==> config.mk <==
export PLATFORM = ihp-sg13g2
export DESIGN_NAME = fixture_picobello_top
export DESIGN_NICKNAME = d
export VERILOG_FILES = /design/src/rtl/fixture_picobello_top.sv
export SDC_FILE = /design/constraint.sdc
export NUM_CORES = 1
export LEC_CHECK = 0
export BUFFER_PORTS_ARGS = -buffer_cell sg13g2_buf_2
export CAP_MARGIN = 20
export CELL_PAD_IN_SITES_DETAIL_PLACEMENT = 0
export CELL_PAD_IN_SITES_GLOBAL_PLACEMENT = 1
export CORE_AREA = 20 20 137 140
export CTS_BUF_LIST = sg13g2_buf_8 sg13g2_buf_16
export DETAILED_ROUTE_END_ITERATION = 10
export DIE_AREA = 0 0 157 160
export GPL_TIMING_DRIVEN = 0
export PLACE_DENSITY = 0.83
export SLEW_MARGIN = 20
export SYNTH_ARGS = -nofsm -noshare
export SYNTH_HDL_FRONTEND = slang
export SYNTH_SLANG_ARGS = --single-unit
==> constraint.sdc <==
create_clock -name clk_i -period 1.57 [get_ports clk_i]
set_input_delay 0.0785 -clock clk_i [delete_from_list [all_inputs] [get_ports clk_i]]
set_output_delay 0.0785 -clock clk_i [all_outputs]
set_load 0.01 [all_outputs]
==> src/rtl/fixture_picobello_top.sv <==
// Boot/preload sequencer: latches modes on start, steps the chip through init/preload/run, then polls for EOC.
// One command in flight; cmd_valid_o held stable until cmd_ready_i, next command only after its response.
module fixture_picobello_top #(
  parameter int PollInterval = 16,
  parameter int MaxPolls     = 0
) (
  input  logic        clk_i,
  input  logic        rst_ni,
  input  logic        start_i,
  input  logic [1:0]  boot_mode_i,
  input  logic [1:0]  preload_mode_i,
  input  logic        sn_preload_i,
  input  logic        dut_rst_done_i,
  output logic [1:0]  boot_mode_o,
  output logic        cmd_valid_o,
  input  logic        cmd_ready_i,
  output logic [2:0]  cmd_op_o,
  output logic [1:0]  cmd_port_o,
  input  logic        rsp_valid_i,
  input  logic [31:0] rsp_data_i,
  input  logic        uart_reading_byte_i,
  output logic        busy_o,
  output logic        done_o,
  output logic [31:0] exit_code_o,
  output logic        error_o,
  output logic [2:0]  error_code_o
);

  typedef enum logic [3:0] {
    IDLE, WAIT_RST, INIT, SN_PRELOAD, RUN, POLL_WAIT, POLL, FAST_READ, UART_DRAIN, DONE, ERROR
  } state_e;

  localparam logic [2:0] OpInit = 3'd0, OpSnPreload = 3'd1, OpRun = 3'd2, OpPoll = 3'd3, OpFastRead = 3'd4;
  localparam logic [1:0] PortJtag = 2'd0, PortSlink = 2'd1, PortUart = 2'd2, PortFast = 2'd3;
  localparam logic [15:0] WaitLast  = 16'(PollInterval - 1);
  localparam logic [15:0] PollLimit = 16'(MaxPolls);

  state_e      state_q, state_d;
  logic [2:0]  err_code_q, err_code_d;
  logic [1:0]  boot_q, preload_q;
  logic        sn_q;
  logic        cmd_sent_q;
  logic [15:0] poll_cnt_q, wait_cnt_q;
  logic [31:0] exit_code_q;

  logic        start_ok, in_cmd, cmd_vld, rsp_fire, eoc, poll_miss, poll_limit, fast_read_due;
  logic [1:0]  run_port, sn_port;

  assign start_ok      = start_i && (state_q inside {IDLE, DONE, ERROR});
  assign in_cmd        = state_q inside {INIT, SN_PRELOAD, RUN, POLL, FAST_READ};
  assign cmd_vld       = in_cmd && !cmd_sent_q;
  // Responses only count once the command has actually been accepted.
  assign rsp_fire      = in_cmd && cmd_sent_q && rsp_valid_i;
  assign eoc           = rsp_fire && (state_q == POLL) && rsp_data_i[0];
  assign poll_miss     = rsp_fire && (state_q == POLL) && !rsp_data_i[0];
  assign poll_limit    = (MaxPolls > 0) && ((poll_cnt_q + 16'd1) == PollLimit);
  assign fast_read_due = !boot_q[1] && (preload_q == 2'd3) && sn_q;

  always_comb begin
    run_port = PortJtag;
    sn_port  = PortJtag;
    if (!boot_q[1]) begin
      case (preload_q)
        2'd1:    begin run_port = PortSlink; sn_port = PortSlink; end
        2'd2:    run_port = PortUart;
        2'd3:    sn_port  = PortFast;
        default: ;
      endcase
    end
  end

  always_ff @(posedge clk_i or negedge rst_ni) begin
    if (!rst_ni) begin
      state_q    <= IDLE;
      err_code_q <= 3'd0;
    end else begin
      state_q    <= state_d;
      err_code_q <= err_code_d;
    end
  end

  always_comb begin
    state_d    = state_q;
    err_code_d = err_code_q;
    if (start_ok) begin
      state_d    = WAIT_RST;
      err_code_d = 3'd0;
    end else begin
      case (state_q)
        WAIT_RST: if (dut_rst_done_i) begin
          if (boot_q == 2'd1) begin
            state_d    = ERROR;
            err_code_d = 3'd2;
          end else if (boot_q[1]) begin
            state_d = INIT;
          end else begin
            case (preload_q)
              2'd1: state_d = sn_q ? SN_PRELOAD : RUN;
              2'd2: begin
                if (sn_q) begin
                  state_d    = ERROR;
                  err_code_d = 3'd1;
                end else begin
                  state_d = RUN;
                end
              end
              default: state_d = INIT;
            endcase
          end
        end
        INIT:       if (rsp_fire) state_d = boot_q[1] ? POLL : (sn_q ? SN_PRELOAD : RUN);
        SN_PRELOAD: if (rsp_fire) state_d = RUN;
        RUN:        if (rsp_fire) state_d = POLL;
        POLL: begin
          if (eoc) begin
            state_d = fast_read_due ? FAST_READ : (uart_reading_byte_i ? UART_DRAIN : DONE);
          end else if (poll_miss) begin
            if (poll_limit) begin
              state_d    = ERROR;
              err_code_d = 3'd3;
            end else begin
              state_d = POLL_WAIT;
            end
          end
        end
        POLL_WAIT:  if (wait_cnt_q == WaitLast) state_d = POLL;
        FAST_READ:  if (rsp_fire) state_d = uart_reading_byte_i ? UART_DRAIN : DONE;
        UART_DRAIN: if (!uart_reading_byte_i) state_d = DONE;
        default: ;
      endcase
    end
  end

  always_ff @(posedge clk_i or negedge rst_ni) begin
    if (!rst_ni) begin
      boot_q      <= 2'd0;
      preload_q   <= 2'd0;
      sn_q        <= 1'b0;
      cmd_sent_q  <= 1'b0;
      poll_cnt_q  <= 16'd0;
      wait_cnt_q  <= 16'd0;
      exit_code_q <= 32'd0;
    end else begin
      if (start_ok) begin
        boot_q      <= boot_mode_i;
        preload_q   <= preload_mode_i;
        sn_q        <= sn_preload_i;
        poll_cnt_q  <= 16'd0;
        exit_code_q <= 32'd0;
      end else begin
        if (eoc)       exit_code_q <= {1'b0, rsp_data_i[31:1]};
        if (poll_miss) poll_cnt_q  <= poll_cnt_q + 16'd1;
      end
      // Every command state is left on its response, so a state change re-arms the issue flag.
      if (state_d != state_q)          cmd_sent_q <= 1'b0;
      else if (cmd_vld && cmd_ready_i) cmd_sent_q <= 1'b1;
      if ((state_q == POLL_WAIT) && (state_d == POLL_WAIT)) wait_cnt_q <= wait_cnt_q + 16'd1;
      else                                                  wait_cnt_q <= 16'd0;
    end
  end

  always_comb begin
    cmd_valid_o  = cmd_vld;
    cmd_op_o     = OpInit;
    cmd_port_o   = PortJtag;
    if (cmd_vld) begin
      case (state_q)
        SN_PRELOAD: begin cmd_op_o = OpSnPreload; cmd_port_o = sn_port;  end
        RUN:        begin cmd_op_o = OpRun;       cmd_port_o = run_port; end
        POLL:       begin cmd_op_o = OpPoll;      cmd_port_o = run_port; end
        FAST_READ:  begin cmd_op_o = OpFastRead;  cmd_port_o = PortFast; end
        default: ;
      endcase
    end
    boot_mode_o  = boot_q;
    exit_code_o  = exit_code_q;
    busy_o       = !(state_q inside {IDLE, DONE, ERROR});
    done_o       = (state_q == DONE);
    error_o      = (state_q == ERROR);
    error_code_o = (state_q == ERROR) ? err_code_q : 3'd0;
  end

endmodule

### After elaboration in Yosys (flattened, before gate mapping)

Cells that the tools add are included.

* bits in registers: 61
* input port bits: 44
* output and inout bits: 46
* logic and storage cells: 93

* add/subtract/negate cells: 1
* equality and inequality tests: 18
* muxes and demuxes: 40
* reductions and logical operators: 26

Operator list (count)
* 32-bit two-way mux: 2
* 4-bit two-way mux: 14
* 3-bit two-way mux: 11
* 4-bit case mux with 8 select lines: 1
* 4-bit by 3-bit == test with 1-bit output (second input constant): 5
* 16-bit by 1-bit adder with 16-bit output (second input constant): 1
* 16-bit by 4-bit == test with 1-bit output (second input constant): 1
* 16-bit two-way mux: 1
* 4-bit == test (second input constant): 3
* 3-bit case mux with 4 select lines: 1
* 1-bit logical AND: 11
* 3-bit nonzero test: 3
* 4-bit by 2-bit == test with 1-bit output (second input constant): 2
* 2-bit case mux with 2 select lines: 2
* 4-bit case mux with 2 select lines: 1
* 2-bit nonzero test: 4
* 2-bit two-way mux: 3
* 2-bit case mux with 3 select lines: 1
* 5-bit AND reduction: 1
* 5-bit nonzero test: 1
* 2-bit by 1-bit == test with 1-bit output (second input constant): 2
* 2-bit == test (second input constant): 2
* 4-bit by 1-bit == test with 1-bit output (second input constant): 1
* 1-bit zero test: 4
* 5 further kinds: 7

### Depth between registers and ports, before layout

Gate-level depths: netlist of the first run.

* depth in word-level cells: 13
* gate-level depth with buffers: 7
* gate-level depth less buffers: 6

### Worst setup path after synthesis of the first run

Ideal clock, no wire load.

* path type: register to register
* from: reg wait_cnt_q[0]
* to: reg wait_cnt_q[15]
* library setup time: 120 ps
* data arrival time: 1223 ps
* required time: 1450 ps
* setup slack: 227 ps
* cell stages (with the launch flop): 8
* buffers on the path: 1
* clock period less this slack: 1343 ps
* path through: dfrbpq_1 > and4_1 > buf_4 > nand4_1 > nor4_2 > nand4_1 > xor2_1 > nor2_2

* cells in the longest elaborated chain, start to end: 7
* elaborated cells between the ends (all ways): 8
* those cells by class: add/sub: 1; eq/ne: 2; mux: 4; reduce/logical: 1

RTL lines
* start, declared: line 43 `logic [15:0] poll_cnt_q, wait_cnt_q;`
* start signal, assigned: line 157 `if ((state_q == POLL_WAIT) && (state_d == POLL_WAIT)) wait_cnt_q <= wait_cnt_q + 16'd1;`
* 16-bit by 4-bit == test with 1-bit output: line 126 `POLL_WAIT: if (wait_cnt_q == WaitLast) state_d = POLL;`
* 4-bit two-way mux: line 126
* 4-bit case mux with 8 select lines: line 89 `case (state_q)`
* 4-bit two-way mux: line 85 `if (start_ok) begin`
* 4-bit by 3-bit == test with 1-bit output: line 157
* 1-bit logical AND: line 157
* 16-bit two-way mux *: line 157

Every way passes the cells marked *; elsewhere a longest branch is shown, timed or not.
A chain may end at the register's enable or synchronous reset.

### Worst setup path after layout of the first run

Ends and elaborated chain as after synthesis.

==> reports/qor.yml, run 1 <==
min_path:
  whs_path_depth: 4
  hp-class: "in -> reg"
  hold_start: "cmd_ready_i"
  worstHoldEndpoint: "cmd_sent_q"
timing:
  min_period_over_period_pct: 92.6
  drv_slew: 0
  drv_fanout: 1
  max-slew-margin-rel_pct: 88.7
  tns_ns: 0
  layout_min_cycle_time_ns: 1.45
  setup_slack_ns: 0.117
  fmax_mhz: 688
  hold_slack_ns: 0.0902
  rsz0062_at_grt: "false"
  worstMarginPinSlew_ns: 0.285
  setup_violations: 0
  finClkSkew_ns: 0.00725
  hold_violations: 0
layout:
  diodes: 0
  fin_nets: 566
  fillCellCount: 731
  final_cells: 525
  mostFrequentLayoutCells: "buf_2, nand2_1, dfrbpq_1"
  final_layout_size_suffix_gt1_share_pct: 22.3
  area_delta_synth_final_pct: 44.3
  final_common_cell: "buf_2"
  fin_area_um2: 7930
clock_tree:
  insertion_delay_ns: 0.29
  numCtsBuffers: 17
  root_buffer: "buf_8"
  clk_pin_slew_ns: 0.03
  tritoncts: "built"
  htree_levels: 4
  cts_buffer_depth: 2
  clock-sinks: 59
detailed_routing:
  ant_nets: 0
  drc: 0
  drtIter0Drc: 221
  wirelength_mm: 13.8
  vias_per_cell: 5.77
  wl_per_cell_um: 26.2
  num_vias: 3028
  dr.pass1.iters: 4
place:
  dp.cells: 461
  dpl.hpwl_mm: 9.93
  dpl_cell_area_um2: 6470
  place_congestion: 0.519
  dp_slack_ns: -0.260
  port_buffers: 87
critical_path:
  regToRegSetupSlack_ns: 0.12
  worstSetupPathType: "reg -> reg"
  path_max_fanout: 6
  timing.rr.end: "wait_cnt_q[15]"
  worstPathRequired_ns: 1.74
  cp_slowest_cell: "dfrbpq_1"
  startpoint_type: "register"
  worst_r2r_path_depth: 8
  rr_startpoint: "wait_cnt_q[0]"
  crit_chain: "and4_1 -> buf_4 -> nand4_1 -> buf_4 -> nor4_2 -> nand4_1 -> xor2_1 -> nor2_2"
  end_kind: "register"
  arrival_ns: 1.63
  slowest_delay_ns: 0.23
outcome:
  violations: "fanout limit"
  outcome: "finished with violations"
floorplanning:
  dieArea_um2: 25100
  core.rowCount: 31
  core_um2: 13700
  start_util_pct: 40.2
  die-height_um: 160
  ioPinCount: 90
  taps: 0
  die_w_um: 157
power:
  ir_drop_mv: 19.5
  power_leakage_nw: 419
  pwr_density_cell_nw_per_um2: 701
job:
  drv_cap: 0
global_routing:
  grt_pass1_wl_mm: 21.3
  grt_usage_pct: 7.64
  grt_antenna_before_repair: 0
  grt_overflow: 0
  grt_pass1_vias: 3177
  grt_max_degree: 17
synthesis:
  synth_cell_types: 29
  avgSynthCellArea_um2: 15.8
  yosysSeqAreaShare_pct: 52.6
  netlist_instances: 348
  yosysWarningCount: 1
  syn_area_um2: 5500
  synth-seq-cells: 59
[sequential cells by signal (all words and copies together), names as in the netlist]
name / flops
wait_cnt_q: 16
exit_code_o: 31
state_q: 4
preload_q: 2
sn_q: 1
err_code_q: 2
boot_mode_o: 2
cmd_sent_q: 1
[final cells by class]
type                       count  area, um2  share of cell area [%]
timing repair buffer         155       1640                    20.6
multi-input combinational    255       2390                    30.1
tie                            2       14.5                   0.183
clock inverter                 5       27.2                   0.343
buffer                        21        161                    2.04
sequential                    59       2890                    36.5
clock buffer                  17        749                    9.45
inverter                      11       61.7                   0.778
[routing by layer]
layer	part of all wire (%)	vias up	track usage (%)	wire length (um)
Metal5	0	-	0	0
Metal4	5.2	0	0.466	710
Metal3	39	85	10.8	5440
Metal2	55	1383	20.3	7630
Metal1	-	1560	-	-
[worst max-delay path by stage]
stage               cells past startpoint          start              end  slack, ns
floorplan                               7  wait_cnt_q[0]   wait_cnt_q[15]       0.23
global placement                        7     state_q[1]  exit_code_o[19]       0.01
detailed placement                     10     state_q[1]  exit_code_o[26]      -0.26
CTS                                     7  wait_cnt_q[0]   wait_cnt_q[15]      0.004
global route                            9     state_q[1]  exit_code_o[24]       0.01
finish                                  8  wait_cnt_q[0]   wait_cnt_q[15]       0.12
[critical path, delay by kind of cell (launching register included)]
| family | cells | cell delay [ns] |
|---|---|---|
| DFF | 1 | 0.23 |
| and+or+nand+nor | 5 | 0.74 |
| xor gates and xnor gates | 1 | 0.14 |
| buffers and inverters | 2 | 0.23 |
[logic make-up after synthesis]
kind of cell | Yosys count | synth area share, %
AO/OA/AOI/OAI | 58 | 10.1
AND/OR/NAND/NOR | 175 | 27.0
buffers and inverters | 33 | 4.13
flip-flops | 59 | 52.6
other | 1 | 0.132
XOR/XNOR | 18 | 4.75
multiplexers | 4 | 1.32
[per-stage QoR]
stage,util (%),power (mW)
after floorplan,-,2.97
after global placement,46.0,3.30
after detailed placement,47.4,3.37
after CTS,57.6,5.56
after global routing,58.0,5.76
final,58.0,5.56
[what timing repair did]
item                       4_1_cts  5_1_grt
pin swaps                        1        3
setup endpoints to repair       30       31
gates resized for setup          6        4
hold buffers                    36        0
gates cloned                     0        0
setup buffers                    1        6
hold endpoints to repair        36        0
[report_power, final]
part	internal (mW)	total [mW]	switching (mW)
logic	0.500	1.10	0.601
registers	2.25	2.36	0.112
clock network	1.53	2.10	0.566
total	4.28	5.56	1.28
[Yosys cell counts]
cell / instances / area share [%]
nor3_1: 10 / 1.7
a21oi_1: 39 / 6.4
nand4_1: 7 / 1.4
inv_1: 11 / 1.1
buf_1: 21 / 2.8
tielo: 1 / 0.13
a22oi_1: 2 / 0.39
a21o_1: 4 / 0.92
nand2b_1: 13 / 2.1
nand3_1: 11 / 1.8
and3_1: 1 / 0.23
and4_1: 2 / 0.53
nor2_2: 1 / 0.20
buf_4: 1 / 0.26
nand2_1: 78 / 10
and2_1: 6 / 0.99
nand3b_1: 4 / 0.92
nor4_2: 1 / 0.40
xnor2_1: 8 / 2.1
or2_1: 1 / 0.17
a221oi_1: 2 / 0.53
nor2b_1: 5 / 0.83
or4_1: 1 / 0.26
nor4_1: 10 / 2.0
nor2_1: 24 / 3.2
mux2_1: 4 / 1.3
o21ai_1: 11 / 1.8
xor2_1: 10 / 2.6
dfrbpq_1: 59 / 53
No activity file was read; power rests on OpenSTA's default activity.
==> run 2: changes to the inputs <==
==> constraint.sdc (replaced) <==
create_clock -name clk_i -period 1.57 [get_ports clk_i]
set_input_delay 0.0785 -clock clk_i [delete_from_list [all_inputs] [get_ports clk_i]]
set_output_delay 0.0785 -clock clk_i [all_outputs]
set_load 0.02 [all_outputs]
==> run 2 against run 1 <==
Total power increased by 0.87%. Utilization is essentially flat. Sequential power is essentially flat. The flow still finishes with violations (fanout limit). Clock skew about the same. Combinational power rose by 5%. Fmax shrank 0.25%. Critical path type unchanged. Worst setup slack got worse by 0.0037 ns. Register-to-register slack hardly changed. Largest cell class unchanged. Count of clock-buffer cells in the layout is the same. Routed wire length is essentially flat.
==> reports/qor.yml, run 2 (synthesized netlist as in run 1, its figures left out) <==
timing:
  rsz0062_at_grt: "false"
  worstMarginPinSlew_ns: 0.284
  drv_slew: 0
  fmax_mhz: 686
  drv_fanout: 1
  finClkSkew_ns: 0.00741
  setup_slack_ns: 0.113
  layout_min_cycle_time_ns: 1.46
  max-slew-margin-rel_pct: 88.7
  min_period_over_period_pct: 92.8
  hold_violations: 0
  setup_violations: 0
clock_tree:
  insertion_delay_ns: 0.29
  root_buffer: "buf_8"
  clk_pin_slew_ns: 0.03
  clock-sinks: 59
  cts_buffer_depth: 2
  htree_levels: 4
  tritoncts: "built"
  numCtsBuffers: 17
floorplanning:
  start_util_pct: 40.2
  core_um2: 13700
  ioPinCount: 90
  dieArea_um2: 25100
  taps: 0
  die-height_um: 160
  core.rowCount: 31
  die_w_um: 157
place:
  port_buffers: 87
  dpl.hpwl_mm: 9.93
  dp_slack_ns: -0.260
  place_congestion: 0.519
  dpl_cell_area_um2: 6470
min_path:
  hp-class: "in -> reg"
  hold_start: "rsp_data_i[0]"
job:
  drv_cap: 0
detailed_routing:
  dr.pass1.iters: 4
  num_vias: 3038
  drtIter0Drc: 192
  ant_nets: 0
  vias_per_cell: 5.79
  wl_per_cell_um: 26.2
  wirelength_mm: 13.8
  drc: 0
global_routing:
  grt_pass1_wl_mm: 21.3
  grt_max_degree: 17
  gr-usage-metal3_pct: 10.8
  grt_usage_pct: 7.64
  grt.busiest_layer: "Metal2"
  grt_antenna_before_repair: 0
  grt_overflow: 0
  metal2_usage_pct: 20.3
  metal4_usage_pct: 0.466
  grt_pass1_vias: 3177
layout:
  fin_nets: 566
  diodes: 0
  final_common_cell: "buf_2"
  largest_reg_flops: 31
  mostFrequentLayoutCells: "buf_2, nand2_1, dfrbpq_1"
  final_layout_size_suffix_gt1_share_pct: 22.5
  final_util_pct: 58.1
  area_delta_synth_final_pct: 44.4
  fin_area_um2: 7930
critical_path:
  path_max_fanout: 6
  rr_startpoint: "wait_cnt_q[0]"
  end_kind: "register"
  startpoint_type: "register"
  worstPathRequired_ns: 1.74
  cp_slowest_cell: "dfrbpq_1"
  crit_chain: "and4_1 -> buf_4 -> nand4_1 -> buf_4 -> nor4_2 -> nand4_1 -> xor2_1 -> nor2_2"
  crit_start: "wait_cnt_q[0]"
  crit_buf_inv: 2
  crit_family: "simple AND/OR/NAND/NOR gates"
  worstSetupPathType: "reg -> reg"
  slowest_delay_ns: 0.23
  arrival_ns: 1.63
power:
  seqPwrFrac_pct: 42.1
  pwr_density_cell_nw_per_um2: 706
  swShare_pct: 23.6
  power_leakage_nw: 419
  power.total_mw: 5.61
  ir_drop_mv: 19.5
  p_int_mw: 4.28
  p_clk_share_pct: 37.4
  p_sw_mw: 1.32
  p_comb_share_pct: 20.5
outcome:
  violations: "fanout limit"
  outcome: "finished with violations"
==> run 2: path summary, 6_finish.rpt <==
check / cells past startpoint / end / slack (ns)
max reg2reg: 8 / wait_cnt_q[15] / 0.11
min: 4 / state_q[2] / 0.09
min in group asynchronous: 2 / state_q[2] / 0.22
max: 8 / wait_cnt_q[15] / 0.11
max in group asynchronous: 5 / exit_code_o[4] / 0.47
min reg2reg: 2 / exit_code_o[23] / 0.29
==> run 2: layer usage <==
| layer | vias to the layer above | wire length, um |
|---|---|---|
| Metal5 | - | 0 |
| Metal4 | 0 | 705 |
| Metal1 | 1560 | - |
| Metal2 | 1387 | 7620 |
| Metal3 | 91 | 5450 |
==> run 2: power groups by stage <==
stage | Sequential (mW) | Combinational [mW] | Clock [mW]
floorplan | 2.37 | 0.641 | 0
global placement | 2.38 | 0.965 | 0
detailed placement | 2.37 | 1.04 | 0
CTS | 2.36 | 1.12 | 2.12
global route | 2.37 | 1.25 | 2.18
finish | 2.36 | 1.15 | 2.10
==> run 2: through the flow <==
step           TNS [ns]  hold slack, ns  std cells
3_5_place_dp      -3.25           0.243        461
2_1_floorplan         0           0.174        349
3_3_place_gp          0           0.246        436
4_1_cts               0          0.0731        520
6_report              0          0.0866        525
5_1_grt               0          0.0834        525
==> run 2: area by class of cell <==
| type | instances | area, um2 |
|---|---|---|
| fill | 729 | 5730 |
| sequential | 59 | 2890 |
| multi-input combinational | 255 | 2390 |
| timing repair buffer | 155 | 1640 |
| clock buffer | 17 | 749 |
| buffer | 21 | 161 |
| inverter | 11 | 61.7 |
| clock inverter | 5 | 27.2 |
| tie | 2 | 14.5 |
==> run 2: timing repair <==
action | 4_1_cts | 5_1_grt
endpoints found under the setup margin | 30 | 31
setup buffers | 1 | 6
cloned | 0 | 0
pin swaps | 1 | 3
gates resized for setup | 6 | 5
hold endpoints to repair | 36 | 0
hold buffers | 36 | 0
==> run 2: worst reg2reg max path, stage by stage (launching register included) <==
cell and delay (ns):
dfrbpq_1 0.23, and4_1 0.17, buf_4 0.11, nand4_1 0.12
buf_4 0.12, nor4_2 0.22, nand4_1 0.18, xor2_1 0.14
nor2_2 0.05
